The PDK used here is IHP SG13G2 with a modified .lib file: the timing, capacitance and power values were changed, while the .lef, .gds and wire RC files are unchanged. All results below are for the modified .lib, and differ from what the original PDK gives.

File: src/rtl/hazard_unit_mc.sv
// Pipeline hazard unit: forwarding selects, stall/flush controls, a multi-cycle
// execute hold for multiplies, and saturating stall/flush event counters.
module hazard_unit_mc #(
  parameter int REG_ADDR_W = 4,
  parameter int MUL_LAT    = 4,
  parameter int CNT_W      = 32,
  parameter int FWD_EN     = 1
) (
  input  logic                  clk,
  input  logic                  reset,
  input  logic [REG_ADDR_W-1:0] RA1D,
  input  logic [REG_ADDR_W-1:0] RA2D,
  input  logic [REG_ADDR_W-1:0] RA1E,
  input  logic [REG_ADDR_W-1:0] RA2E,
  input  logic [REG_ADDR_W-1:0] WA3E,
  input  logic [REG_ADDR_W-1:0] WA3M,
  input  logic [REG_ADDR_W-1:0] WA3W,
  input  logic                  RegWriteE,
  input  logic                  RegWriteM,
  input  logic                  RegWriteW,
  input  logic                  MemtoRegE,
  input  logic                  PCSrcD,
  input  logic                  PCSrcE,
  input  logic                  PCSrcM,
  input  logic                  PCSrcW,
  input  logic                  BranchTakenE,
  input  logic                  MulStartE,
  input  logic                  ClearCnt,
  output logic [1:0]            ForwardAE,
  output logic [1:0]            ForwardBE,
  output logic                  StallF,
  output logic                  StallD,
  output logic                  StallE,
  output logic                  FlushD,
  output logic                  FlushE,
  output logic                  FlushM,
  output logic                  MulBusy,
  output logic                  MulDoneE,
  output logic [CNT_W-1:0]      StallCnt,
  output logic [CNT_W-1:0]      FlushCnt
);

  localparam logic [REG_ADDR_W-1:0] PC_ADDR = '1;
  localparam int                    MC_W    = (MUL_LAT > 1) ? $clog2(MUL_LAT) : 1;
  localparam logic [MC_W-1:0]       MC_LOAD = MC_W'(MUL_LAT - 1);

  typedef enum logic {MUL_IDLE, MUL_BUSY} mul_state_t;

  mul_state_t       r_state, w_state_next;
  logic [MC_W-1:0]  r_mul_cnt, w_mul_cnt_next;
  logic [CNT_W-1:0] r_stall_cnt, r_flush_cnt;

  logic w_ldr_stall, w_raw_hit, w_raw_stall, w_pc_wr_pending, w_mul_start;

  // R15 holds the PC, which is never produced by the ALU, so it is never forwarded.
  always_comb begin
    ForwardAE = 2'b00;
    ForwardBE = 2'b00;
    if (FWD_EN != 0) begin
      if (RegWriteM && (RA1E == WA3M) && (RA1E != PC_ADDR))      ForwardAE = 2'b10;
      else if (RegWriteW && (RA1E == WA3W) && (RA1E != PC_ADDR)) ForwardAE = 2'b01;
      if (RegWriteM && (RA2E == WA3M) && (RA2E != PC_ADDR))      ForwardBE = 2'b10;
      else if (RegWriteW && (RA2E == WA3W) && (RA2E != PC_ADDR)) ForwardBE = 2'b01;
    end
  end

  assign w_raw_hit = (RegWriteE && ((RA1D == WA3E) || (RA2D == WA3E))) ||
                     (RegWriteM && ((RA1D == WA3M) || (RA2D == WA3M))) ||
                     (RegWriteW && ((RA1D == WA3W) || (RA2D == WA3W)));
  assign w_raw_stall     = (FWD_EN == 0) && w_raw_hit;
  assign w_ldr_stall     = ((RA1D == WA3E) || (RA2D == WA3E)) && MemtoRegE && RegWriteE;
  assign w_pc_wr_pending = PCSrcD || PCSrcE || PCSrcM;
  assign w_mul_start     = MulStartE && !BranchTakenE && (r_state == MUL_IDLE);

  // NOTE: sequential state uses non-blocking assignments so every register
  // samples the pre-edge value of every other register.
  always_ff @(posedge clk or posedge reset) begin
    if (reset) begin
      r_state   <= MUL_IDLE;
      r_mul_cnt <= '0;
    end else begin
      r_state   <= w_state_next;
      r_mul_cnt <= w_mul_cnt_next;
    end
  end

  // NOTE: every signal assigned here gets a default first so no path leaves
  // it unassigned, which would otherwise infer a latch.
  always_comb begin
    w_state_next   = r_state;
    w_mul_cnt_next = r_mul_cnt;
    case (r_state)
      MUL_IDLE: begin
        if (w_mul_start && (MUL_LAT > 1)) begin
          w_state_next   = MUL_BUSY;
          w_mul_cnt_next = MC_LOAD;
        end
      end
      MUL_BUSY: begin
        w_mul_cnt_next = r_mul_cnt - MC_W'(1);
        if (r_mul_cnt == MC_W'(1)) w_state_next = MUL_IDLE;
      end
      default: begin
        w_state_next   = MUL_IDLE;
        w_mul_cnt_next = '0;
      end
    endcase
  end

  assign MulBusy  = (r_state == MUL_BUSY);
  assign MulDoneE = (MulBusy && (r_mul_cnt == MC_W'(1))) ||
                    ((MUL_LAT == 1) && w_mul_start);

  // A held Execute stage cannot take a bubble, so bubbles go into Memory instead.
  assign StallF = w_ldr_stall || w_raw_stall || w_pc_wr_pending || MulBusy;
  assign StallD = w_ldr_stall || w_raw_stall || MulBusy;
  assign StallE = MulBusy;
  assign FlushD = (w_pc_wr_pending || PCSrcW || BranchTakenE) && !MulBusy;
  assign FlushE = (w_ldr_stall || w_raw_stall || BranchTakenE) && !MulBusy;
  assign FlushM = MulBusy;

  always_ff @(posedge clk or posedge reset) begin
    if (reset) begin
      r_stall_cnt <= '0;
      r_flush_cnt <= '0;
    end else if (ClearCnt) begin
      r_stall_cnt <= '0;
      r_flush_cnt <= '0;
    end else begin
      if (StallD && (r_stall_cnt != '1))              r_stall_cnt <= r_stall_cnt + CNT_W'(1);
      if ((FlushD || FlushE) && (r_flush_cnt != '1))  r_flush_cnt <= r_flush_cnt + CNT_W'(1);
    end
  end

  assign StallCnt = r_stall_cnt;
  assign FlushCnt = r_flush_cnt;

endmodule

File: config.mk
export PLATFORM = ihp-sg13g2
export DESIGN_NAME = hazard_unit_mc
export DESIGN_NICKNAME = d
export VERILOG_FILES = /design/src/rtl/hazard_unit_mc.sv
export SDC_FILE = /design/constraint.sdc
export NUM_CORES = 1
export LEC_CHECK = 0
export BUFFER_PORTS_ARGS = -buffer_cell sg13g2_buf_2
export CORE_ASPECT_RATIO = 0.7
export CORE_MARGIN = 20
export CORE_UTILIZATION = 59
export CTS_CLUSTER_SIZE = 6
export DETAILED_ROUTE_END_ITERATION = 7
export GPL_TIMING_DRIVEN = 0
export LIB_FILES = /design/modified/sg13g2_stdcell_typ_1p20V_25C.lib
export PLACE_DENSITY = 0.95
export SLEW_MARGIN = 20
export SYNTH_ARGS = -nofsm -noshare
export SYNTH_HDL_FRONTEND = slang
export SYNTH_SLANG_ARGS = --single-unit
File: constraint.sdc
create_clock -name clk -period 4 [get_ports clk]
set_input_delay 0.8 -clock clk [delete_from_list [all_inputs] [get_ports clk]]
set_output_delay 0.8 -clock clk [all_outputs]
set_load 0.02 [all_outputs]
File: ihp-sg13g2_excerpts/config.mk
# Excerpt of ihp-sg13g2/config.mk
# The design's config.mk overrides what is set with ?=.
export DONT_USE_CELLS += \
sg13g2_lgcp_1 \
sg13g2_sighold \
sg13g2_slgcp_1 \
sg13g2_dfrbp_2
export MIN_ROUTING_LAYER    ?= Metal2
export MAX_ROUTING_LAYER    ?= Metal5
File: ihp-sg13g2_excerpts/tech.lef
# Excerpt of ihp-sg13g2/lef/sg13g2_tech.lef
LAYER Metal2
  TYPE ROUTING ;
  DIRECTION VERTICAL ;
  PITCH 0.48 ;
  WIDTH 0.20 ;
END Metal2
LAYER Metal3
  TYPE ROUTING ;
  DIRECTION HORIZONTAL ;
  PITCH 0.42 ;
  WIDTH 0.20 ;
END Metal3
LAYER Metal4
  TYPE ROUTING ;
  DIRECTION VERTICAL ;
  PITCH 0.48 ;
  WIDTH 0.20 ;
END Metal4
LAYER Metal5
  TYPE ROUTING ;
  DIRECTION HORIZONTAL ;
  PITCH 0.42 ;
  WIDTH 0.20 ;
END Metal5
# Excerpt of ihp-sg13g2/lef/sg13g2_stdcell.lef
SITE CoreSite
  CLASS CORE ;
  SIZE 0.48 BY 3.78 ;
END CoreSite
File: ihp-sg13g2_excerpts/setRC.tcl
# Excerpt of ihp-sg13g2/setRC.tcl
# kohm/um and pF/um, for estimates until the routed wires are extracted.
set_layer_rc -layer Metal2 -resistance 2.53519E-03 -capacitance 1.69121E-04
set_layer_rc -layer Metal3 -resistance 1.54329E-03 -capacitance 1.82832E-04
set_layer_rc -layer Metal4 -resistance 6.31424E-04 -capacitance 1.66454E-04
set_layer_rc -layer Metal5 -resistance 6.84051E-04 -capacitance 8.57431E-05
set_wire_rc -signal -resistance 2.07259E-03 -capacitance 1.73072E-04
set_wire_rc -clock -resistance 2.48603E-03 -capacitance 1.44812E-04
File: ihp-sg13g2_excerpts/modified/cells.lib
/* modified .lib: these are not the original PDK's values */
/* An excerpt, not the whole library; the values are the modified ones that the flow read. It holds,
   for a selection of cell families, the type with the most instances after synthesis of run 1. It
   also covers part of the worst setup path after layout of run 1. Delay tables are given for some
   arcs of that path, cut to the rows and columns near its slews and loads. Where several tables fit
   an arc's edges, the slowest sets its delay; tables that set no delay on this path are left out.
   Further tables are examples, with their first few index points only. Other cells, attributes and
   tables are omitted. */
/* /design/modified/sg13g2_stdcell_typ_1p20V_25C.lib (modified) */
library (sg13g2_stdcell_typ_1p20V_25C) {
  delay_model : table_lookup;
  capacitive_load_unit (1,pf);
  leakage_power_unit : "1pW";
  time_unit : "1ns";
  voltage_unit : "1V";
  nom_voltage : 1.2;
  power_lut_template (POWER_7x7ds1) {
    variable_1 : input_transition_time;
    variable_2 : total_output_net_capacitance;
  }
  lu_table_template (TIMING_DELAY_7x7ds1) {
    variable_1 : input_net_transition;
    variable_2 : total_output_net_capacitance;
  }
  power_lut_template (passive_POWER_7x1ds1) {
    variable_1 : input_transition_time;
  }
  cell (sg13g2_a21o_1) {
    area : 12.7008;
    pin (X) {
      direction : "output";
      function : "((A1*A2)+B1)";
      timing () {
        related_pin : "A1";
        timing_sense : positive_unate;
        timing_type : combinational;
        when : "!B1";
        cell_fall (TIMING_DELAY_7x7ds1) {
          index_1 ("0.0966, 0.174, 0.3294");
          index_2 ("0.001, 0.0234");
          values ( \
            "0.131667, 0.201128", \
            "0.153363, 0.224727", \
            "0.184954, 0.260269" \
          );
        }
      }
    }
    pin (A1) {
      direction : "input";
      capacitance : 0.00244582;
    }
    pin (A2) {
      direction : "input";
      capacitance : 0.00252661;
    }
    pin (B1) {
      direction : "input";
      capacitance : 0.00236847;
    }
  }
  cell (sg13g2_a21oi_1) {
    area : 9.072;
    cell_leakage_power : 127.069;
    pin (Y) {
      direction : "output";
      function : "!((A1*A2)+B1)";
    }
    pin (A1) {
      direction : "input";
      capacitance : 0.00271253;
    }
    pin (A2) {
      direction : "input";
      capacitance : 0.00274454;
    }
    pin (B1) {
      direction : "input";
      capacitance : 0.00259046;
    }
  }
  cell (sg13g2_and2_1) {
    area : 9.072;
    pin (X) {
      direction : "output";
      function : "(A*B)";
      timing () {
        related_pin : "B";
        timing_sense : positive_unate;
        timing_type : combinational;
        cell_fall (TIMING_DELAY_7x7ds1) {
          index_1 ("0.0966, 0.174");
          index_2 ("0.001, 0.0234");
          values ( \
            "0.180127, 0.286781", \
            "0.223595, 0.332743" \
          );
        }
      }
    }
    pin (A) {
      direction : "input";
      capacitance : 0.00236458;
    }
    pin (B) {
      direction : "input";
      capacitance : 0.00235859;
    }
  }
  cell (sg13g2_and4_1) {
    area : 14.5152;
    cell_leakage_power : 161.024;
    pin (X) {
      direction : "output";
      function : "(A*B*C*D)";
    }
    pin (A) {
      direction : "input";
      capacitance : 0.00220389;
    }
    pin (B) {
      direction : "input";
      capacitance : 0.00232108;
    }
    pin (C) {
      direction : "input";
      capacitance : 0.00231681;
    }
    pin (D) {
      direction : "input";
      capacitance : 0.00232421;
    }
  }
  cell (sg13g2_buf_1) {
    area : 7.2576;
    cell_leakage_power : 221.737;
    pin (X) {
      direction : "output";
      function : "A";
    }
    pin (A) {
      direction : "input";
      capacitance : 0.00178808;
    }
  }
  cell (sg13g2_buf_2) {
    area : 9.072;
    pin (X) {
      direction : "output";
      function : "A";
      timing () {
        related_pin : "A";
        timing_sense : positive_unate;
        timing_type : combinational;
        cell_rise (TIMING_DELAY_7x7ds1) {
          index_1 ("0.0186, 0.0966, 0.174");
          index_2 ("0.001, 0.0468");
          values ( \
            "0.068964, 0.155228", \
            "0.115015, 0.202609", \
            "0.144812, 0.234228" \
          );
        }
      }
    }
    pin (A) {
      direction : "input";
      capacitance : 0.00206922;
    }
  }
  cell (sg13g2_dfrbpq_1) {
    area : 48.9888;
    cell_leakage_power : 576.883;
    pin (Q) {
      direction : "output";
      function : "IQ";
      timing () {
        related_pin : "CLK";
        timing_sense : non_unate;
        timing_type : rising_edge;
        cell_rise (TIMING_DELAY_7x7ds1) {
          index_1 ("0.0186, 0.0966");
          index_2 ("0.001, 0.0234");
          values ( \
            "0.239157, 0.338981", \
            "0.296641, 0.397344" \
          );
        }
      }
    }
    pin (CLK) {
      direction : "input";
      capacitance : 0.00246502;
      internal_power () {
        rise_power (passive_POWER_7x1ds1) {
          index_1 ("0.0186, 0.0966, 0.174");
          values ( \
            "0.0128143, 0.0123662, 0.0123968" \
          );
        }
      }
    }
    pin (D) {
      direction : "input";
      capacitance : 0.00126346;
    }
    pin (RESET_B) {
      direction : "input";
      capacitance : 0.00452713;
    }
    ff (IQ,IQN) {
      clear : "RESET_B'";
      clocked_on : "CLK";
      next_state : "D";
    }
  }
  cell (sg13g2_inv_1) {
    area : 5.4432;
    cell_leakage_power : 110.886;
    pin (Y) {
      direction : "output";
      function : "!(A)";
      timing () {
        related_pin : "A";
        timing_sense : negative_unate;
        timing_type : combinational;
        cell_rise (TIMING_DELAY_7x7ds1) {
          index_1 ("0.0966, 0.174");
          index_2 ("0.001, 0.0234, 0.039");
          values ( \
            "0.0454101, 0.145212, 0.19647", \
            "0.0563836, 0.183574, 0.24081" \
          );
        }
      }
    }
    pin (A) {
      direction : "input";
      capacitance : 0.00278143;
    }
  }
  cell (sg13g2_mux2_1) {
    area : 18.144;
    cell_leakage_power : 330.094;
    pin (X) {
      direction : "output";
      function : "(!S*A0)+(S*A1)";
      timing () {
        related_pin : "A0";
        timing_sense : positive_unate;
        timing_type : combinational;
        cell_rise (TIMING_DELAY_7x7ds1) {
          index_1 ("0.0186, 0.0966, 0.174");
          index_2 ("0.001, 0.0234, 0.039");
          values ( \
            "0.143861, 0.272455, 0.353285", \
            "0.208528, 0.337729, 0.418735", \
            "0.252534, 0.383361, 0.464627" \
          );
        }
      }
      internal_power () {
        related_pin : "S";
        rise_power (POWER_7x7ds1) {
          index_1 ("0.0186, 0.0966");
          index_2 ("0.001, 0.0234, 0.039");
          values ( \
            "0.0124352, 0.0129566, 0.0129943", \
            "0.01231, 0.012805, 0.012885" \
          );
        }
      }
    }
    pin (A0) {
      direction : "input";
      capacitance : 0.0020298;
    }
    pin (A1) {
      direction : "input";
      capacitance : 0.00210577;
    }
    pin (S) {
      direction : "input";
      capacitance : 0.00368673;
    }
  }
  cell (sg13g2_nand3_1) {
    area : 9.072;
    cell_leakage_power : 91.544;
    pin (Y) {
      direction : "output";
      function : "!(A*B*C)";
    }
    pin (A) {
      direction : "input";
      capacitance : 0.00287977;
    }
    pin (B) {
      direction : "input";
      capacitance : 0.00300949;
    }
    pin (C) {
      direction : "input";
      capacitance : 0.00297917;
    }
  }
  cell (sg13g2_nand4_1) {
    area : 10.8864;
    pin (Y) {
      direction : "output";
      function : "!(A*B*C*D)";
      timing () {
        related_pin : "D";
        timing_sense : negative_unate;
        timing_type : combinational;
        cell_fall (TIMING_DELAY_7x7ds1) {
          index_1 ("0.0966, 0.174");
          index_2 ("0.001, 0.0234, 0.039");
          values ( \
            "0.112058, 0.298685, 0.425282", \
            "0.130295, 0.322839, 0.449991" \
          );
        }
      }
    }
    pin (A) {
      direction : "input";
      capacitance : 0.00287103;
    }
    pin (B) {
      direction : "input";
      capacitance : 0.00301034;
    }
    pin (C) {
      direction : "input";
      capacitance : 0.00302907;
    }
    pin (D) {
      direction : "input";
      capacitance : 0.00299934;
    }
  }
  cell (sg13g2_nor2_1) {
    area : 7.2576;
    cell_leakage_power : 153.408;
    pin (Y) {
      direction : "output";
      function : "!(A+B)";
      timing () {
        related_pin : "A";
        timing_sense : negative_unate;
        timing_type : combinational;
        cell_rise (TIMING_DELAY_7x7ds1) {
          index_1 ("0.0186, 0.0966, 0.174");
          index_2 ("0.001, 0.0234, 0.039");
          values ( \
            "0.0423674, 0.174646, 0.265323", \
            "0.0662667, 0.20608, 0.297062", \
            "0.0792527, 0.233508, 0.32565" \
          );
        }
      }
    }
    pin (A) {
      direction : "input";
      capacitance : 0.00285824;
    }
    pin (B) {
      direction : "input";
      capacitance : 0.00274392;
    }
  }
  cell (sg13g2_o21ai_1) {
    area : 9.072;
    cell_leakage_power : 135.505;
    pin (Y) {
      direction : "output";
      function : "!((A1+A2)*B1)";
      timing () {
        related_pin : "A1";
        timing_sense : negative_unate;
        timing_type : combinational;
        cell_rise (TIMING_DELAY_7x7ds1) {
          index_1 ("0.0186, 0.0966, 0.174");
          index_2 ("0.001, 0.0234");
          values ( \
            "0.0915729, 0.306369", \
            "0.130627, 0.350764", \
            "0.156021, 0.388758" \
          );
        }
      }
    }
    pin (A1) {
      direction : "input";
      capacitance : 0.00289953;
    }
    pin (A2) {
      direction : "input";
      capacitance : 0.00287292;
    }
    pin (B1) {
      direction : "input";
      capacitance : 0.00276028;
    }
  }
  cell (sg13g2_or3_1) {
    area : 12.7008;
    cell_leakage_power : 130.458;
    pin (X) {
      direction : "output";
      function : "(A+B+C)";
      timing () {
        related_pin : "A";
        timing_sense : positive_unate;
        timing_type : combinational;
        cell_rise (TIMING_DELAY_7x7ds1) {
          index_1 ("0.0186, 0.0966, 0.174");
          index_2 ("0.001, 0.0234, 0.039");
          values ( \
            "0.0761766, 0.155992, 0.20757", \
            "0.124422, 0.204703, 0.256233", \
            "0.157222, 0.238792, 0.290278" \
          );
        }
      }
    }
    pin (A) {
      direction : "input";
      capacitance : 0.00254235;
    }
    pin (B) {
      direction : "input";
      capacitance : 0.00247708;
    }
    pin (C) {
      direction : "input";
      capacitance : 0.00235502;
    }
  }
  cell (sg13g2_xnor2_1) {
    area : 14.5152;
    cell_leakage_power : 340.842;
    pin (Y) {
      direction : "output";
      function : "!(A^B)";
      timing () {
        related_pin : "A";
        timing_sense : positive_unate;
        timing_type : combinational;
        when : "B";
        cell_rise (TIMING_DELAY_7x7ds1) {
          index_1 ("0.0186, 0.0966");
          index_2 ("0.001, 0.0234, 0.039");
          values ( \
            "0.119597, 0.231081, 0.302026", \
            "0.170412, 0.283512, 0.354806" \
          );
        }
      }
      internal_power () {
        related_pin : "B";
        rise_power (POWER_7x7ds1) {
          index_1 ("0.0186, 0.0966, 0.174");
          index_2 ("0.001, 0.0234");
          values ( \
            "0.00771602, 0.00768395", \
            "0.00738895, 0.00754187", \
            "0.00739436, 0.00755539" \
          );
        }
      }
    }
    pin (A) {
      direction : "input";
      capacitance : 0.00466609;
    }
    pin (B) {
      direction : "input";
      capacitance : 0.0042233;
    }
  }
}
(results with the modified .lib)
Word level (Yosys, flattened, before mapping)

Cells that the tools add are included.

Reduce and logical (&&, ||, !) cells: 31
Equal/unequal tests: 12
Bitwise gates (word level): 1
Mux-type cells: 13
Add/sub/neg operators: 3

Operators by type and width:

| operator                | count |
|---|---|
| $mux W32                | 4 |
| $add A32 B1 Y32 const B | 2 |
| $ne A32 B32 Y1 const B  | 2 |
| $eq A4 B4 Y1            | 6 |
| $logic_and A1 B1 Y1     | 17 |
| $logic_or A1 B1 Y1      | 10 |
| $ne A4 B4 Y1 const B    | 2 |
| $mux W2                 | 3 |
| $mux W1                 | 4 |
| $pmux W2 S2             | 1 |
| $reduce_bool A2 Y1      | 2 |
| $eq A2 B1 Y1 const B    | 1 |
| $logic_not A1 Y1        | 2 |
| $ne A2 B2 Y1 const B    | 1 |
| $pmux W1 S2             | 1 |
| $sub A2 B1 Y2 const B   | 1 |
| $not A1 Y1              | 1 |

Output and inout bits: 76
Bits in registers: 67
Logic and storage cells: 64

Depth between registers and ports, before layout

Gate-level depths: netlist of run 1.

Depth after elaboration: 10
Depth in mapped cells: 10
Mapped depth without buffers: 7

Worst setup path before layout of run 1

OpenSTA, ideal clock, no wires.

Kind: input to output
Start: input port RA2D[1]
End: output port StallD
Stages: 7
Data arrival time: 1.891 ns
Required time: 3.200 ns
Path slack: 1.309 ns
Path through: xnor2_1 -> nand4_1 -> a21o_1 -> buf_1 -> and2_1 -> buf_1 -> inv_1

Longest elaborated chain between the ends: 5

Ends and longest elaborated chain:

| item                             | line | RTL |
|---|---|---|
| start: declaration               | 12   | `input logic [REG_ADDR_W-1:0] RA2D,` |
| $eq A4 B4 Y1                     | 71   | `assign w_ldr_stall = ((RA1D == WA3E) \|\| (RA2D == WA3E)) && MemtoRegE && RegWriteE;` |
| $logic_or A1 B1 Y1               | 71   |  |
| $logic_and A1 B1 Y1 (2 in a row) | 71   |  |
| $logic_or A1 B1 Y1               | 116  | `assign StallD = w_ldr_stall \|\| w_raw_stall \|\| MulBusy;` |
| end: declaration                 | 32   | `output logic StallD,` |

Every way passes these cells.

Worst setup path after layout of run 1

Start: input port WA3E[3]
End: output port StallD

Longest elaborated chain between the ends: 5
Elaborated cells on any way between the ends: 6
Those cells by class: eq/ne (2); reduce/logical (4)

Ends and longest elaborated chain:

| item                                 | line | RTL |
|---|---|---|
| start: declaration                   | 15   | `input logic [REG_ADDR_W-1:0] WA3E,` |
| $eq A4 B4 Y1                         | 71   |  |
| $logic_or A1 B1 Y1 (*)               | 71   |  |
| $logic_and A1 B1 Y1 (*) (2 in a row) | 71   |  |
| $logic_or A1 B1 Y1 (*)               | 116  |  |

Mark *: on every way between the ends. The rest lies on a longest branch, timed or not.

The excerpt's cells in the synthesized netlist of run 1

Cells by type:

| cell type        | count | area (um2) |
|---|---|---|
| dfrbpq_1         | 67    | 3282.2 |
| nor2_1           | 46    | 333.8 |
| a21oi_1          | 36    | 326.6 |
| nand3_1          | 29    | 263.1 |
| buf_1            | 28    | 203.2 |
| inv_1            | 28    | 152.4 |
| mux2_1           | 27    | 489.9 |
| xnor2_1          | 26    | 377.4 |
| nand4_1          | 26    | 283.0 |
| o21ai_1          | 24    | 217.7 |
| or3_1            | 19    | 241.3 |
| and4_1           | 7     | 101.6 |
| a21o_1           | 7     | 88.9 |
| and2_1           | 7     | 63.5 |
| buf_2            | 5     | 45.4 |
| other types (16) | 100   | 1052.3 |
| all cells        | 482   | 7522.5 |

Slew, load and delay along the final worst setup path of run 1

Loads are pin plus wire capacitance. Wire resistance can move a delay away from a plain table lookup.

Kind: input to output
Arrival at the input port: 0.8000 ns

Arcs:

| cell type | timing arc | edge in and out | input wire delay (ns) | input transition (ns) | fanout | load capacitance (pF) | arc delay (ns) | arrival at the output (ns) |
|---|---|---|---|---|---|---|---|---|
| buf_2     | A to X     | rise to rise    | 0.0001                | 0.0002                | 2      | 0.0170                | 0.0882         | 0.8883 |
| xnor2_1   | A to Y     | rise to rise    | 0.0002                | 0.0543                | 1      | 0.0055                | 0.1654         | 1.0539 |
| nand4_1   | D to Y     | rise to fall    | 0.0000                | 0.1243                | 3      | 0.0132                | 0.2210         | 1.2749 |
| a21o_1    | A1 to X    | fall to fall    | 0.0001                | 0.1858                | 1      | 0.0031                | 0.1625         | 1.4375 |
| buf_1     | A to X     | fall to fall    | 0.0000                | 0.0321                | 5      | 0.0308                | 0.1603         | 1.5978 |
| and2_1    | B to X     | fall to fall    | 0.0003                | 0.1244                | 3      | 0.0099                | 0.2386         | 1.8368 |
| buf_1     | A to X     | fall to fall    | 0.0000                | 0.0804                | 3      | 0.0165                | 0.1446         | 1.9814 |
| buf_1     | A to X     | fall to fall    | 0.0001                | 0.0740                | 8      | 0.0370                | 0.1999         | 2.1813 |
| inv_1     | A to Y     | fall to rise    | 0.0004                | 0.1474                | 6      | 0.0324                | 0.2019         | 2.3837 |
| buf_2     | A to X     | rise to rise    | 0.0001                | 0.1728                | 1      | 0.0296                | 0.1998         | 2.5836 |

Data arrival time: 2.5844 ns
Required time: 3.2000 ns
Path slack: 0.6156 ns

(results with the modified .lib)
==> results of run 1 <==
final timing paths:
| kind | start | end | slack [ns] | depth (start not counted) |
|---|---|---|---|---|
| setup / recovery | WA3E[3] | StallD | 0.62 | 10 |
| hold / removal | r_mul_cnt[0] | r_mul_cnt[0] | 0.46 | 2 |
| setup reg to reg | FlushCnt[24] | FlushCnt[0] | 0.90 | 11 |
| hold reg to reg | r_mul_cnt[0] | r_mul_cnt[0] | 0.46 | 2 |
| max in group asynchronous | reset | StallCnt[0] | 2.19 | 5 |
| min in group asynchronous | reset | FlushCnt[22] | 0.99 | 3 |
Yosys cell counts, types with 2 or more instances:
cell type	number	share of area, %
sg13g2_nor3_1	12	1.4
sg13g2_nor2_1	46	4.4
sg13g2_nand2_1	23	2.2
sg13g2_a21oi_1	36	4.3
sg13g2_mux2_1	27	6.5
sg13g2_nand2b_1	2	0.24
sg13g2_a21o_1	7	1.2
sg13g2_nor3_2	2	0.43
sg13g2_nor4_1	8	1.2
sg13g2_and4_1	7	1.4
sg13g2_dfrbpq_1	67	44
sg13g2_or2_1	6	0.72
sg13g2_inv_1	28	2.0
sg13g2_nand4_1	26	3.8
sg13g2_xnor2_1	26	5.0
sg13g2_o21ai_1	24	2.9
sg13g2_buf_2	5	0.60
sg13g2_buf_8	3	0.94
sg13g2_or3_1	19	3.2
sg13g2_a221oi_1	5	0.96
sg13g2_nor2b_1	28	3.4
sg13g2_xor2_1	2	0.39
sg13g2_or4_1	4	0.77
sg13g2_nand3_1	29	3.5
sg13g2_and2_1	7	0.84
sg13g2_buf_1	28	2.7
per-layer routing:
layer	part of all wire [%]	up-vias	track usage, %
Metal1	-	2069	-
Metal3	42	295	16.6
Metal5	0.40	-	0.0298
Metal2	49	2092	30.1
Metal4	8.3	19	0.791
power by group through the flow:
stage	registers [uW]	logic, uW	clock network, uW
floorplan	1140	197	0
global placement	1130	310	0
detailed placement	1130	338	0
CTS	1120	344	653
global route	1120	369	684
finish	1120	348	651
sequential cells by signal, summed over array words and instances, names as in the netlist:
signal	flops
StallCnt	32
r_mul_cnt	2
FlushCnt	32
FlushM	1
final cells by class:
cell class / instances / area, sq um
fillers: 519 / 2960
plain buffers: 38 / 379
inverters: 28 / 152
flip-flops and latches: 67 / 3280
multi-input cells: 349 / 3710
repair buffers: 143 / 1250
clock buffers: 17 / 392
clock inverters: 13 / 70.8
per-stage QoR:
step / cell area (sq um) / cells
3_3_place_gp: 8570 / 597
6_report: 9230 / 655
2_1_floorplan: 7520 / 482
3_5_place_dp: 8770 / 625
5_1_grt: 9230 / 655
4_1_cts: 9230 / 655
worst max-delay path, cell delays in order:
cell and delay, ns:
sg13g2_buf_2 0.09, sg13g2_xnor2_1 0.17, sg13g2_nand4_1 0.22, sg13g2_a21o_1 0.16, sg13g2_buf_1 0.16, sg13g2_and2_1 0.24, sg13g2_buf_1 0.14, sg13g2_buf_1 0.20
sg13g2_inv_1 0.20, sg13g2_buf_2 0.20
cell families after synthesis:
kind of cell	count (synthesis)	share of synthesized area [%]
AOI/OAI and AO/OA	73	9.53
xor gates and xnor gates	28	5.40
buffers and inverters	66	7.07
DFF	67	43.6
muxes	27	6.51
and+or+nand+nor	221	27.9
==> metrics.txt, run 1 <==
# TYPE chip_impl_metric gauge
chip_impl_info{name="run_status",value="complete, but fails checks"} 1
chip_impl_info{name="failed_checks",value="fanout limit"} 1
chip_impl_info{name="tritoncts",value="done"} 1
chip_impl_metric{name="holdBufCountCts",unit=""} 0
chip_impl_metric{name="yosysUniqueCellTypes",unit=""} 31
chip_impl_metric{name="max-slew-margin-rel",unit="%"} 85.9
chip_impl_metric{name="cts.sink_count",unit=""} 67
chip_impl_metric{name="ys_seq_elements",unit=""} 67
chip_impl_metric{name="ys_warn_count",unit=""} 1
chip_impl_metric{name="max_fanout_violation_count",unit=""} 1
chip_impl_metric{name="firstDrtPassIters",unit=""} 5
chip_impl_metric{name="syn_avg_cell_area",unit="sq um"} 15.6
chip_impl_metric{name="timing.final.ws_setup",unit="ns"} 0.616
chip_impl_metric{name="post-dp-hpwl",unit="mm"} 14.7
chip_impl_metric{name="placementRows",unit=""} 24
chip_impl_metric{name="post-route-util",unit="%"} 75.7
chip_impl_info{name="most-common-layout-cells",value="120 x sg13g2_buf_2, 67 x sg13g2_dfrbpq_1, 56 x sg13g2_buf_1"} 1
chip_impl_metric{name="coreArea",unit="sq mm"} 0.0122
chip_impl_metric{name="layout.nets",unit=""} 685
chip_impl_metric{name="grt_overflow_total",unit=""} 0
chip_impl_metric{name="post_drt_wl_per_cell",unit="um"} 30.2
chip_impl_metric{name="detailroute.wirelength.metal4",unit="mm"} 1.65
chip_impl_metric{name="share_of_the_yosys_chip_area_belonging_to_registers",unit="%"} 43.6
chip_impl_metric{name="drt-vias-per-instance",unit=""} 6.83
chip_impl_metric{name="metal3_wirelength",unit="mm"} 8.40
chip_impl_metric{name="vias",unit=""} 4475
chip_impl_metric{name="total_internal_power",unit="uW"} 1740
chip_impl_metric{name="h_tree_levels",unit=""} 4
chip_impl_metric{name="gp_routability_congestion",unit=""} 0.603
chip_impl_metric{name="n_antenna_cell",unit=""} 0
chip_impl_metric{name="global_route.usage.total",unit="%"} 11.4
chip_impl_metric{name="drive_gt1_share",unit="%"} 22.1
chip_impl_metric{name="hold-worst-slack",unit="ns"} 0.463
chip_impl_metric{name="grt_max_degree",unit=""} 17
chip_impl_metric{name="max_cap_viol_count",unit=""} 0
chip_impl_metric{name="worst-slew-pin-transition",unit="ns"} 0.355
chip_impl_metric{name="clock_pin_slew_worst_setup_and_hold_paths",unit="ns"} 0.04
chip_impl_metric{name="die_height",unit="um"} 134
chip_impl_metric{name="die_w",unit="um"} 175
chip_impl_info{name="crit_path_end_kind",value="output pin"} 1
chip_impl_metric{name="critical_path_required",unit="ns"} 3.20
chip_impl_metric{name="period_needed",unit="ns"} 3.38
chip_impl_metric{name="initial_utilization",unit="%"} 61.7
chip_impl_metric{name="first_pass_grt_wire_length",unit="mm"} 30.4
chip_impl_metric{name="worst_skew_late_latency",unit="ns"} 0.39
chip_impl_metric{name="drc",unit=""} 0
chip_impl_metric{name="post-cts-setup-buffer-count",unit=""} 0
chip_impl_metric{name="pre_cts_slack",unit="ns"} 0.710
chip_impl_metric{name="via_count_of_the_first_global_routing_pass",unit=""} 4198
chip_impl_metric{name="data_arrival_critical_path",unit="ns"} 2.58
chip_impl_metric{name="p_per_area",unit="mW/mm^2"} 229
chip_impl_metric{name="total_of_endpoints_with_negative_setup_slack_in_the_final_report",unit=""} 0
chip_impl_metric{name="detail_route.wirelength.metal2",unit="mm"} 9.64
chip_impl_metric{name="p_total",unit="uW"} 2120
chip_impl_metric{name="total_switching_power",unit="uW"} 380
chip_impl_metric{name="critPathMaxFanout",unit=""} 8
chip_impl_metric{name="drt_iter0_drc",unit=""} 465
chip_impl_metric{name="numPortBuffers",unit=""} 115
chip_impl_metric{name="fp.dieArea",unit="sq mm"} 0.0235
chip_impl_metric{name="final_hold_viol_count",unit=""} 0
chip_impl_metric{name="netSwitchingFraction",unit="%"} 18.0
chip_impl_metric{name="syn_inst",unit=""} 482
chip_impl_metric{name="leakage",unit="uW"} 0.364
chip_impl_metric{name="totalWireLength",unit="mm"} 19.8
chip_impl_metric{name="maxClockFrequency",unit="MHz"} 295
chip_impl_metric{name="pin_count",unit=""} 117
chip_impl_metric{name="syn2layout_area_growth",unit="%"} 22.7
chip_impl_info{name="min_path_type",value="flop to flop"} 1
chip_impl_metric{name="total_standard_cell_area_after_synthesis",unit="sq mm"} 0.00752
chip_impl_metric{name="comb_power_share",unit="%"} 16.4
chip_impl_metric{name="grt_antenna_before_repair",unit=""} 0
chip_impl_info{name="worstSetupPathType",value="input port to output pin"} 1
chip_impl_metric{name="synth_fp_nets",unit=""} 523
chip_impl_metric{name="cts_resized",unit=""} 0
chip_impl_metric{name="power_frac_seq",unit="%"} 52.8
chip_impl_metric{name="fin_crit_sh",unit="%"} 84.6
chip_impl_metric{name="power.clock.fraction",unit="%"} 30.7
chip_impl_metric{name="cts_buffers",unit=""} 17
chip_impl_metric{name="final_slew_viol_count",unit=""} 0
chip_impl_metric{name="ctsLongestPathBuffers",unit=""} 2
chip_impl_info{name="root_buffer",value="sg13g2_buf_4"} 1
chip_impl_metric{name="setup_tns",unit="ns"} 0
chip_impl_metric{name="vdd_ir_drop_max",unit="mV"} 3.10
chip_impl_metric{name="tapCellCount",unit=""} 0
chip_impl_info{name="crit_path_start_kind",value="input port"} 1
chip_impl_metric{name="final_antenna_net_count",unit=""} 0
chip_impl_info{name="synth_ff_type",value="sg13g2_dfrbpq_1"} 1
chip_impl_info{name="rsz_0062_raised_after_global_routing",value="no"} 1
chip_impl_metric{name="finalClockSkew",unit="ns"} 0.00454
chip_impl_info{name="layout_commonest_cell",value="sg13g2_buf_2"} 1
Power figures use the tool's default switching activity.
==> inputs of run 2 (changes only) <==
Settings changed: ABC_AREA from default to 1, CORE_UTILIZATION 59 to 50, PLACE_DENSITY 0.95 to 0.89.
Clock period 4 ns to 2.9 ns, I/O delays scaled along.
(results with the modified .lib)
==> metrics.txt, run 2 <==
# TYPE chip_impl_metric gauge
chip_impl_metric{name="fp.dieArea",unit="sq mm"} 0.0276
chip_impl_metric{name="numPortBuffers",unit=""} 115
chip_impl_metric{name="clock_pin_slew_worst_setup_and_hold_paths",unit="ns"} 0.04
chip_impl_metric{name="initial_utilization",unit="%"} 51.8
chip_impl_metric{name="maxClockFrequency",unit="MHz"} 264
chip_impl_metric{name="drc",unit=""} 0
chip_impl_metric{name="max_fanout_violation_count",unit=""} 1
chip_impl_metric{name="drt_iter0_drc",unit=""} 1159
chip_impl_metric{name="setup_tns",unit="ns"} -44.32
chip_impl_metric{name="syn_inst",unit=""} 607
chip_impl_info{name="tritoncts",value="done"} 1
chip_impl_metric{name="placementRows",unit=""} 27
chip_impl_metric{name="first_pass_grt_wire_length",unit="mm"} 40.9
chip_impl_metric{name="cts_buffers",unit=""} 17
chip_impl_metric{name="detailroute.wirelength.metal4",unit="mm"} 8.09
chip_impl_info{name="most-common-layout-cells",value="207 x sg13g2_buf_1, 129 x sg13g2_buf_2, 91 x sg13g2_nor2_1"} 1
chip_impl_info{name="synth_ff_type",value="sg13g2_dfrbpq_1"} 1
chip_impl_metric{name="finalClockSkew",unit="ns"} 0.00769
chip_impl_info{name="worstSetupPathType",value="flop to flop"} 1
chip_impl_metric{name="ys_warn_count",unit=""} 1
chip_impl_info{name="rsz_0062_raised_after_global_routing",value="yes"} 1
chip_impl_metric{name="period_needed",unit="ns"} 3.79
chip_impl_metric{name="coreArea",unit="sq mm"} 0.0153
chip_impl_metric{name="timing.final.ws_setup",unit="ns"} -0.885
chip_impl_metric{name="max-slew-margin-rel",unit="%"} 85.1
chip_impl_info{name="cpMaxStageDelayCell",value="sg13g2_dfrbpq_2"} 1
chip_impl_metric{name="via_count_of_the_first_global_routing_pass",unit=""} 5794
chip_impl_metric{name="vias",unit=""} 6886
chip_impl_metric{name="n_antenna_cell",unit=""} 0
chip_impl_metric{name="syn2layout_area_growth",unit="%"} 52.4
chip_impl_metric{name="max_cap_viol_count",unit=""} 0
chip_impl_metric{name="die_w",unit="um"} 190
chip_impl_metric{name="final_slew_viol_count",unit=""} 0
chip_impl_metric{name="h_tree_levels",unit=""} 4
chip_impl_metric{name="critical_path.max_stage_delay",unit="ns"} 0.32
chip_impl_metric{name="synth_fp_nets",unit=""} 648
chip_impl_metric{name="total_standard_cell_area_after_synthesis",unit="sq mm"} 0.00791
chip_impl_metric{name="metal3_wirelength",unit="mm"} 12.7
chip_impl_metric{name="final_antenna_net_count",unit=""} 0
chip_impl_metric{name="gp_routability_congestion",unit=""} 0.578
chip_impl_metric{name="post-dp-hpwl",unit="mm"} 15.6
chip_impl_metric{name="leakage",unit="uW"} 0.513
chip_impl_info{name="synth.cells.most_frequent",value="123 x sg13g2_nand2_1, 95 x sg13g2_nor2_1, 72 x sg13g2_inv_1, 68 x sg13g2_nand3_1, 67 x sg13g2_dfrbpq_1"} 1
chip_impl_metric{name="firstDrtPassIters",unit=""} 5
chip_impl_info{name="failed_checks",value="fanout limit, setup timing"} 1
chip_impl_metric{name="yosysUniqueCellTypes",unit=""} 24
chip_impl_info{name="post_synth_main_area_contributors",value="sg13g2_dfrbpq_1 41%, sg13g2_nand2_1 11%, sg13g2_nor2_1 8.7%"} 1
chip_impl_metric{name="pin_count",unit=""} 117
chip_impl_metric{name="placedCellCount",unit=""} 761
chip_impl_metric{name="synthDominantCellAreaShare",unit="%"} 41.5
chip_impl_metric{name="cts.sink_count",unit=""} 67
chip_impl_metric{name="drt-vias-per-instance",unit=""} 7.14
chip_impl_metric{name="die_height",unit="um"} 145
chip_impl_info{name="crit_path_start_kind",value="flop"} 1
chip_impl_metric{name="critical_path_required",unit="ns"} 3.03
chip_impl_metric{name="final_hold_viol_count",unit=""} 0
chip_impl_metric{name="grt_overflow_total",unit=""} 0
chip_impl_info{name="synthMostInstantiatedCell",value="sg13g2_nand2_1"} 1
chip_impl_metric{name="cp.buffers_inverters",unit=""} 8
chip_impl_info{name="crit_family",value="simple AND/OR/NAND/NOR gates"} 1
chip_impl_metric{name="global_route.usage.total",unit="%"} 12.8
chip_impl_metric{name="totalWireLength",unit="mm"} 34.2
chip_impl_info{name="min_path_type",value="flop to flop"} 1
chip_impl_metric{name="layout.nets",unit=""} 995
chip_impl_info{name="crit_path_end_kind",value="flop"} 1
chip_impl_metric{name="grt_max_degree",unit=""} 17
chip_impl_metric{name="share_of_the_yosys_chip_area_belonging_to_registers",unit="%"} 41.5
chip_impl_metric{name="ys_seq_elements",unit=""} 67
chip_impl_metric{name="detail_route.wirelength.metal2",unit="mm"} 13.0
chip_impl_metric{name="vdd_ir_drop_max",unit="mV"} 12.7
chip_impl_metric{name="critPathMaxFanout",unit=""} 8
chip_impl_info{name="layout_commonest_cell",value="sg13g2_buf_1"} 1
chip_impl_info{name="root_buffer",value="sg13g2_buf_8"} 1
chip_impl_info{name="run_status",value="complete, but fails checks"} 1
chip_impl_metric{name="finish.cell_count_without_fillers",unit=""} 965
chip_impl_metric{name="total_of_endpoints_with_negative_setup_slack_in_the_final_report",unit=""} 64
chip_impl_metric{name="data_arrival_critical_path",unit="ns"} 3.92
chip_impl_metric{name="worst-slew-pin-transition",unit="ns"} 0.375
chip_impl_metric{name="tapCellCount",unit=""} 0
chip_impl_metric{name="post_drt_wl_per_cell",unit="um"} 35.4
chip_impl_metric{name="drive_gt1_share",unit="%"} 25.9
chip_impl_metric{name="fin_crit_sh",unit="%"} 131
chip_impl_metric{name="syn_avg_cell_area",unit="sq um"} 13.0
chip_impl_metric{name="worst_skew_late_latency",unit="ns"} 0.34
chip_impl_metric{name="grt_antenna_before_repair",unit=""} 0
chip_impl_metric{name="ctsLongestPathBuffers",unit=""} 2
chip_impl_info{name="synthDominantAreaCellType",value="sg13g2_dfrbpq_1"} 1
chip_impl_metric{name="p_per_area",unit="mW/mm^2"} 370
-- run 2: changes by cell type after synthesis, moves of 23 or more --
cell,previous run,this run
sg13g2_inv_1,28,72
sg13g2_nand4_1,26,49
sg13g2_nor2b_1,28,3
sg13g2_a21oi_1,36,8
sg13g2_nand3_1,29,68
sg13g2_nor2_1,46,95
sg13g2_nand2_1,23,123
sg13g2_mux2_1,27,0
-- run 2: final timing paths --
check,slack (ns),depth (start not counted),end,startpoint
min in group asynchronous,0.84,3,StallCnt[30],reset
setup / recovery,-0.89,25,StallCnt[4],StallCnt[0]
setup reg to reg,-0.89,25,StallCnt[4],StallCnt[0]
hold reg to reg,0.47,2,FlushCnt[7],FlushCnt[7]
max in group asynchronous,1.22,5,FlushCnt[15],reset
hold / removal,0.47,2,FlushCnt[7],FlushCnt[7]
-- run 2: tightest hold or removal path, cell delays in order, from the launching register on --
cell	delay, ns
sg13g2_dfrbpq_1	0.31
sg13g2_nand3_1	0.07
sg13g2_nand2_1	0.04
-- run 2: cell families after synthesis --
group	after synthesis	synth area share [%]
simple gates	395	42.7
buf+inv	109	9.91
flops	67	41.5
xor+xnor	23	4.22
compound gates	13	1.67
-- run 2: per-layer routing --
metal / share of wire, % / up-vias / GRT usage [%]
Metal3: 37 / 996 / 17.9
Metal1: - / 2739 / -
Metal4: 24 / 86 / 2.49
Metal2: 38 / 3065 / 33.0
Metal5: 1.2 / - / 0
-- run 2: cell type report --
class / instances / area, sq um
Buffer: 35 / 446
Clock buffer: 17 / 749
Clock inverter: 13 / 70.8
Fill cell: 507 / 3220
Inverter: 72 / 403
Multi-Input combinational cell: 431 / 4020
Sequential cell: 67 / 3300
Timing Repair Buffer: 330 / 3080
-- run 2: what timing repair did --
item                       CTS  global route
hold endpoints to repair     0             0
setup endpoints to repair   64            64
gates resized for setup     77            50
setup buffers              147            63
hold buffers                 0             0
pin swaps                   15            22
-- run 2: power breakdown --
| group | internal [uW] | switching, uW | total, uW |
|---|---|---|---|
| registers | 1530 | 29.6 | 1560 |
| clock network | 1260 | 371 | 1630 |
| logic | 747 | 519 | 1270 |
-- run 2: through the flow --
stage | worst slack (ns) | hold WS [ns] | power (uW) | area, sq um | util (%)
after floorplan | -0.0775 | 0.401 | 1960 | 7910 | -
after global placement | -0.492 | 0.406 | 2150 | 8960 | 58.6
after detailed placement | -1.11 | 0.413 | 2230 | 9240 | 60.4
after CTS | -0.163 | 0.429 | 4070 | 11400 | 74.8
after global routing | -0.983 | 0.481 | 4510 | 12100 | 78.9
final | -0.885 | 0.466 | 4460 | 12100 | 78.9
==> inputs of run 3 (changes only) <==
Settings changed: CELL_PAD_IN_SITES_DETAIL_PLACEMENT from default to 0, CELL_PAD_IN_SITES_GLOBAL_PLACEMENT from default to 1, CORE_UTILIZATION 50 to 37, PLACE_DENSITY 0.89 to 0.87.
(results with the modified .lib)
==> metrics.txt, run 3 (synthesized netlist as in run 2, its figures left out) <==
# TYPE chip_impl_metric gauge
chip_impl_metric{name="drc",unit=""} 0
chip_impl_metric{name="max-slew-margin-rel",unit="%"} 87.9
chip_impl_metric{name="die_height",unit="um"} 162
chip_impl_metric{name="cts.sink_count",unit=""} 67
chip_impl_info{name="crit_path_end_kind",value="flop"} 1
chip_impl_info{name="most-common-layout-cells",value="164 x sg13g2_buf_1, 128 x sg13g2_buf_2, 92 x sg13g2_nor2_1"} 1
chip_impl_metric{name="layout.nets",unit=""} 949
chip_impl_metric{name="total_of_endpoints_with_negative_setup_slack_in_the_final_report",unit=""} 61
chip_impl_metric{name="max_fanout_violation_count",unit=""} 1
chip_impl_metric{name="n_antenna_cell",unit=""} 0
chip_impl_metric{name="finalInstanceArea",unit="sq mm"} 0.0117
chip_impl_metric{name="post_drt_wl_per_cell",unit="um"} 25.2
chip_impl_metric{name="drive_gt1_share",unit="%"} 26.6
chip_impl_info{name="rsz_0062_raised_after_global_routing",value="yes"} 1
chip_impl_info{name="failed_checks",value="fanout limit, setup timing"} 1
chip_impl_metric{name="postPlaceCellArea",unit="sq mm"} 0.00925
chip_impl_metric{name="netSwitchingFraction",unit="%"} 18.1
chip_impl_metric{name="power.clock.fraction",unit="%"} 36.2
chip_impl_metric{name="final_slew_viol_count",unit=""} 0
chip_impl_metric{name="data_arrival_critical_path",unit="ns"} 3.25
chip_impl_metric{name="maxClockFrequency",unit="MHz"} 323
chip_impl_metric{name="final_antenna_net_count",unit=""} 0
chip_impl_metric{name="clock_pin_slew_worst_setup_and_hold_paths",unit="ns"} 0.03
chip_impl_metric{name="cts_buffers",unit=""} 17
chip_impl_metric{name="first_pass_grt_wire_length",unit="mm"} 36.1
chip_impl_metric{name="max_cap_viol_count",unit=""} 0
chip_impl_metric{name="critical_path_required",unit="ns"} 3.06
chip_impl_metric{name="placementRows",unit=""} 31
chip_impl_metric{name="firstDrtPassIters",unit=""} 5
chip_impl_metric{name="ctsLongestPathBuffers",unit=""} 2
chip_impl_info{name="run_status",value="complete, but fails checks"} 1
chip_impl_metric{name="vias",unit=""} 5286
chip_impl_info{name="tritoncts",value="done"} 1
chip_impl_metric{name="metal3_wirelength",unit="mm"} 9.99
chip_impl_metric{name="grt_max_degree",unit=""} 17
chip_impl_metric{name="syn2layout_area_growth",unit="%"} 48.3
chip_impl_metric{name="drt-vias-per-instance",unit=""} 5.75
chip_impl_info{name="min_path_type",value="flop to flop"} 1
chip_impl_metric{name="holdBufCountCts",unit=""} 0
chip_impl_metric{name="period_needed",unit="ns"} 3.09
chip_impl_metric{name="critPathMaxFanout",unit=""} 8
chip_impl_metric{name="post-dp-hpwl",unit="mm"} 16.0
chip_impl_metric{name="detail_route.wirelength.metal2",unit="mm"} 11.8
chip_impl_metric{name="total_switching_power",unit="uW"} 780
chip_impl_metric{name="final_hold_viol_count",unit=""} 0
chip_impl_metric{name="detailroute.wirelength.metal4",unit="mm"} 1.34
chip_impl_metric{name="comb_power_share",unit="%"} 27.8
chip_impl_metric{name="grt_overflow_total",unit=""} 0
chip_impl_info{name="layout_commonest_cell",value="sg13g2_buf_1"} 1
chip_impl_metric{name="leakage",unit="uW"} 0.932
chip_impl_metric{name="post-route-util",unit="%"} 57.5
chip_impl_info{name="root_buffer",value="sg13g2_buf_8"} 1
chip_impl_metric{name="totalWireLength",unit="mm"} 23.1
chip_impl_metric{name="p_per_area",unit="mW/mm^2"} 368
chip_impl_metric{name="global_route.usage.total",unit="%"} 9.01
chip_impl_metric{name="total_internal_power",unit="uW"} 3530
chip_impl_metric{name="vdd_ir_drop_max",unit="mV"} 5.92
chip_impl_metric{name="gp_routability_congestion",unit=""} 0.488
chip_impl_metric{name="finalClockSkew",unit="ns"} 0.00241
chip_impl_metric{name="grt_antenna_before_repair",unit=""} 0
chip_impl_metric{name="worst-slew-pin-transition",unit="ns"} 0.303
chip_impl_metric{name="pin_count",unit=""} 117
chip_impl_metric{name="tapCellCount",unit=""} 0
chip_impl_metric{name="worst_skew_late_latency",unit="ns"} 0.33
chip_impl_metric{name="initial_utilization",unit="%"} 38.8
chip_impl_metric{name="via_count_of_the_first_global_routing_pass",unit=""} 5294
chip_impl_metric{name="coreArea",unit="sq mm"} 0.0204
chip_impl_info{name="worstSetupPathType",value="flop to flop"} 1
chip_impl_metric{name="fin_crit_sh",unit="%"} 107
chip_impl_metric{name="drt_iter0_drc",unit=""} 305
chip_impl_metric{name="timing.final.ws_setup",unit="ns"} -0.192
chip_impl_metric{name="fp.dieArea",unit="sq mm"} 0.0349
chip_impl_metric{name="h_tree_levels",unit=""} 4
chip_impl_metric{name="power_frac_seq",unit="%"} 36.0
chip_impl_metric{name="numPortBuffers",unit=""} 115
chip_impl_metric{name="die_w",unit="um"} 215
chip_impl_info{name="crit_path_start_kind",value="flop"} 1
## run 3: cell types whose count changed in the layout (fill, tap and decap cells not counted), sizes merged
cell,change
buf,-46
## run 3: routing by layer
metal | part of all wire, % | vias to the layer above | global-route usage, %
Metal5 | 0.12 | - | 0
Metal4 | 5.8 | 4 | 0.690
Metal3 | 43 | 238 | 13.8
Metal2 | 51 | 2391 | 22.6
Metal1 | - | 2653 | -
## run 3: final cells by class
cell class	instances	area (sq um)
fill	1117	8680
clock buffer	17	749
clock inverter	13	70.8
inverter	72	397
sequential	67	3300
timing repair buffer	285	2790
multi-input combinational	431	4030
buffer	34	403
## run 3: worst paths after layout
path                              startpoint           end  slack (ns)  cells past startpoint
max in group asynchronous              reset  FlushCnt[22]        1.30                      5
worst min register to register  StallCnt[31]  StallCnt[31]        0.43                      2
worst max register to register   StallCnt[0]  StallCnt[22]       -0.19                     24
min in group asynchronous              reset  FlushCnt[29]        0.83                      3
worst min-delay path            StallCnt[31]  StallCnt[31]        0.43                      2
worst max-delay path             StallCnt[0]  StallCnt[22]       -0.19                     24
## run 3: worst max-delay path, cell delays in order, from the launching register on
cell and delay (ns):
sg13g2_dfrbpq_2 0.31, sg13g2_nand2_2 0.07, sg13g2_nor3_2 0.08, sg13g2_nand4_1 0.17
sg13g2_nor3_2 0.12, sg13g2_nand4_1 0.11, sg13g2_buf_2 0.14, sg13g2_nor3_2 0.09
sg13g2_nand4_1 0.10, sg13g2_buf_2 0.13, sg13g2_nor3_2 0.10, sg13g2_nand4_1 0.18
sg13g2_nor3_2 0.12, sg13g2_nand4_1 0.11, sg13g2_buf_2 0.15, sg13g2_nor3_2 0.11
sg13g2_nand4_1 0.14, sg13g2_buf_8 0.14, sg13g2_nand2_2 0.05, sg13g2_nand2_2 0.10
sg13g2_buf_16 0.13, sg13g2_buf_16 0.09, sg13g2_buf_16 0.09, sg13g2_nand2_1 0.04
sg13g2_nand2_1 0.04
## run 3: per-stage QoR
stage | setup WS (ns) | hold WS, ns | setup TNS, ns | instances | power (uW)
floorplan | -0.0775 | 0.401 | -3.19 | 607 | 1960
global placement | -0.620 | 0.410 | -33.55 | 722 | 2170
detailed placement | -1.21 | 0.421 | -57.09 | 762 | 2230
CTS | -0.274 | 0.438 | -7.19 | 920 | 4210
global route | -0.475 | 0.467 | -23.22 | 919 | 4440
finish | -0.192 | 0.435 | -7.17 | 919 | 4320
## run 3: power groups by stage
stage / logic, uW / clock network, uW / registers (uW)
floorplan: 379 / 0 / 1590
global placement: 592 / 0 / 1570
detailed placement: 660 / 0 / 1570
CTS: 1080 / 1580 / 1550
global route: 1270 / 1610 / 1550
finish: 1200 / 1560 / 1550
## run 3: timing repair
item | 4_1_cts | 5_1_grt
setup buffers | 136 | 29
pin swaps | 25 | 23
setup endpoints to repair | 64 | 64
resized for setup | 77 | 45
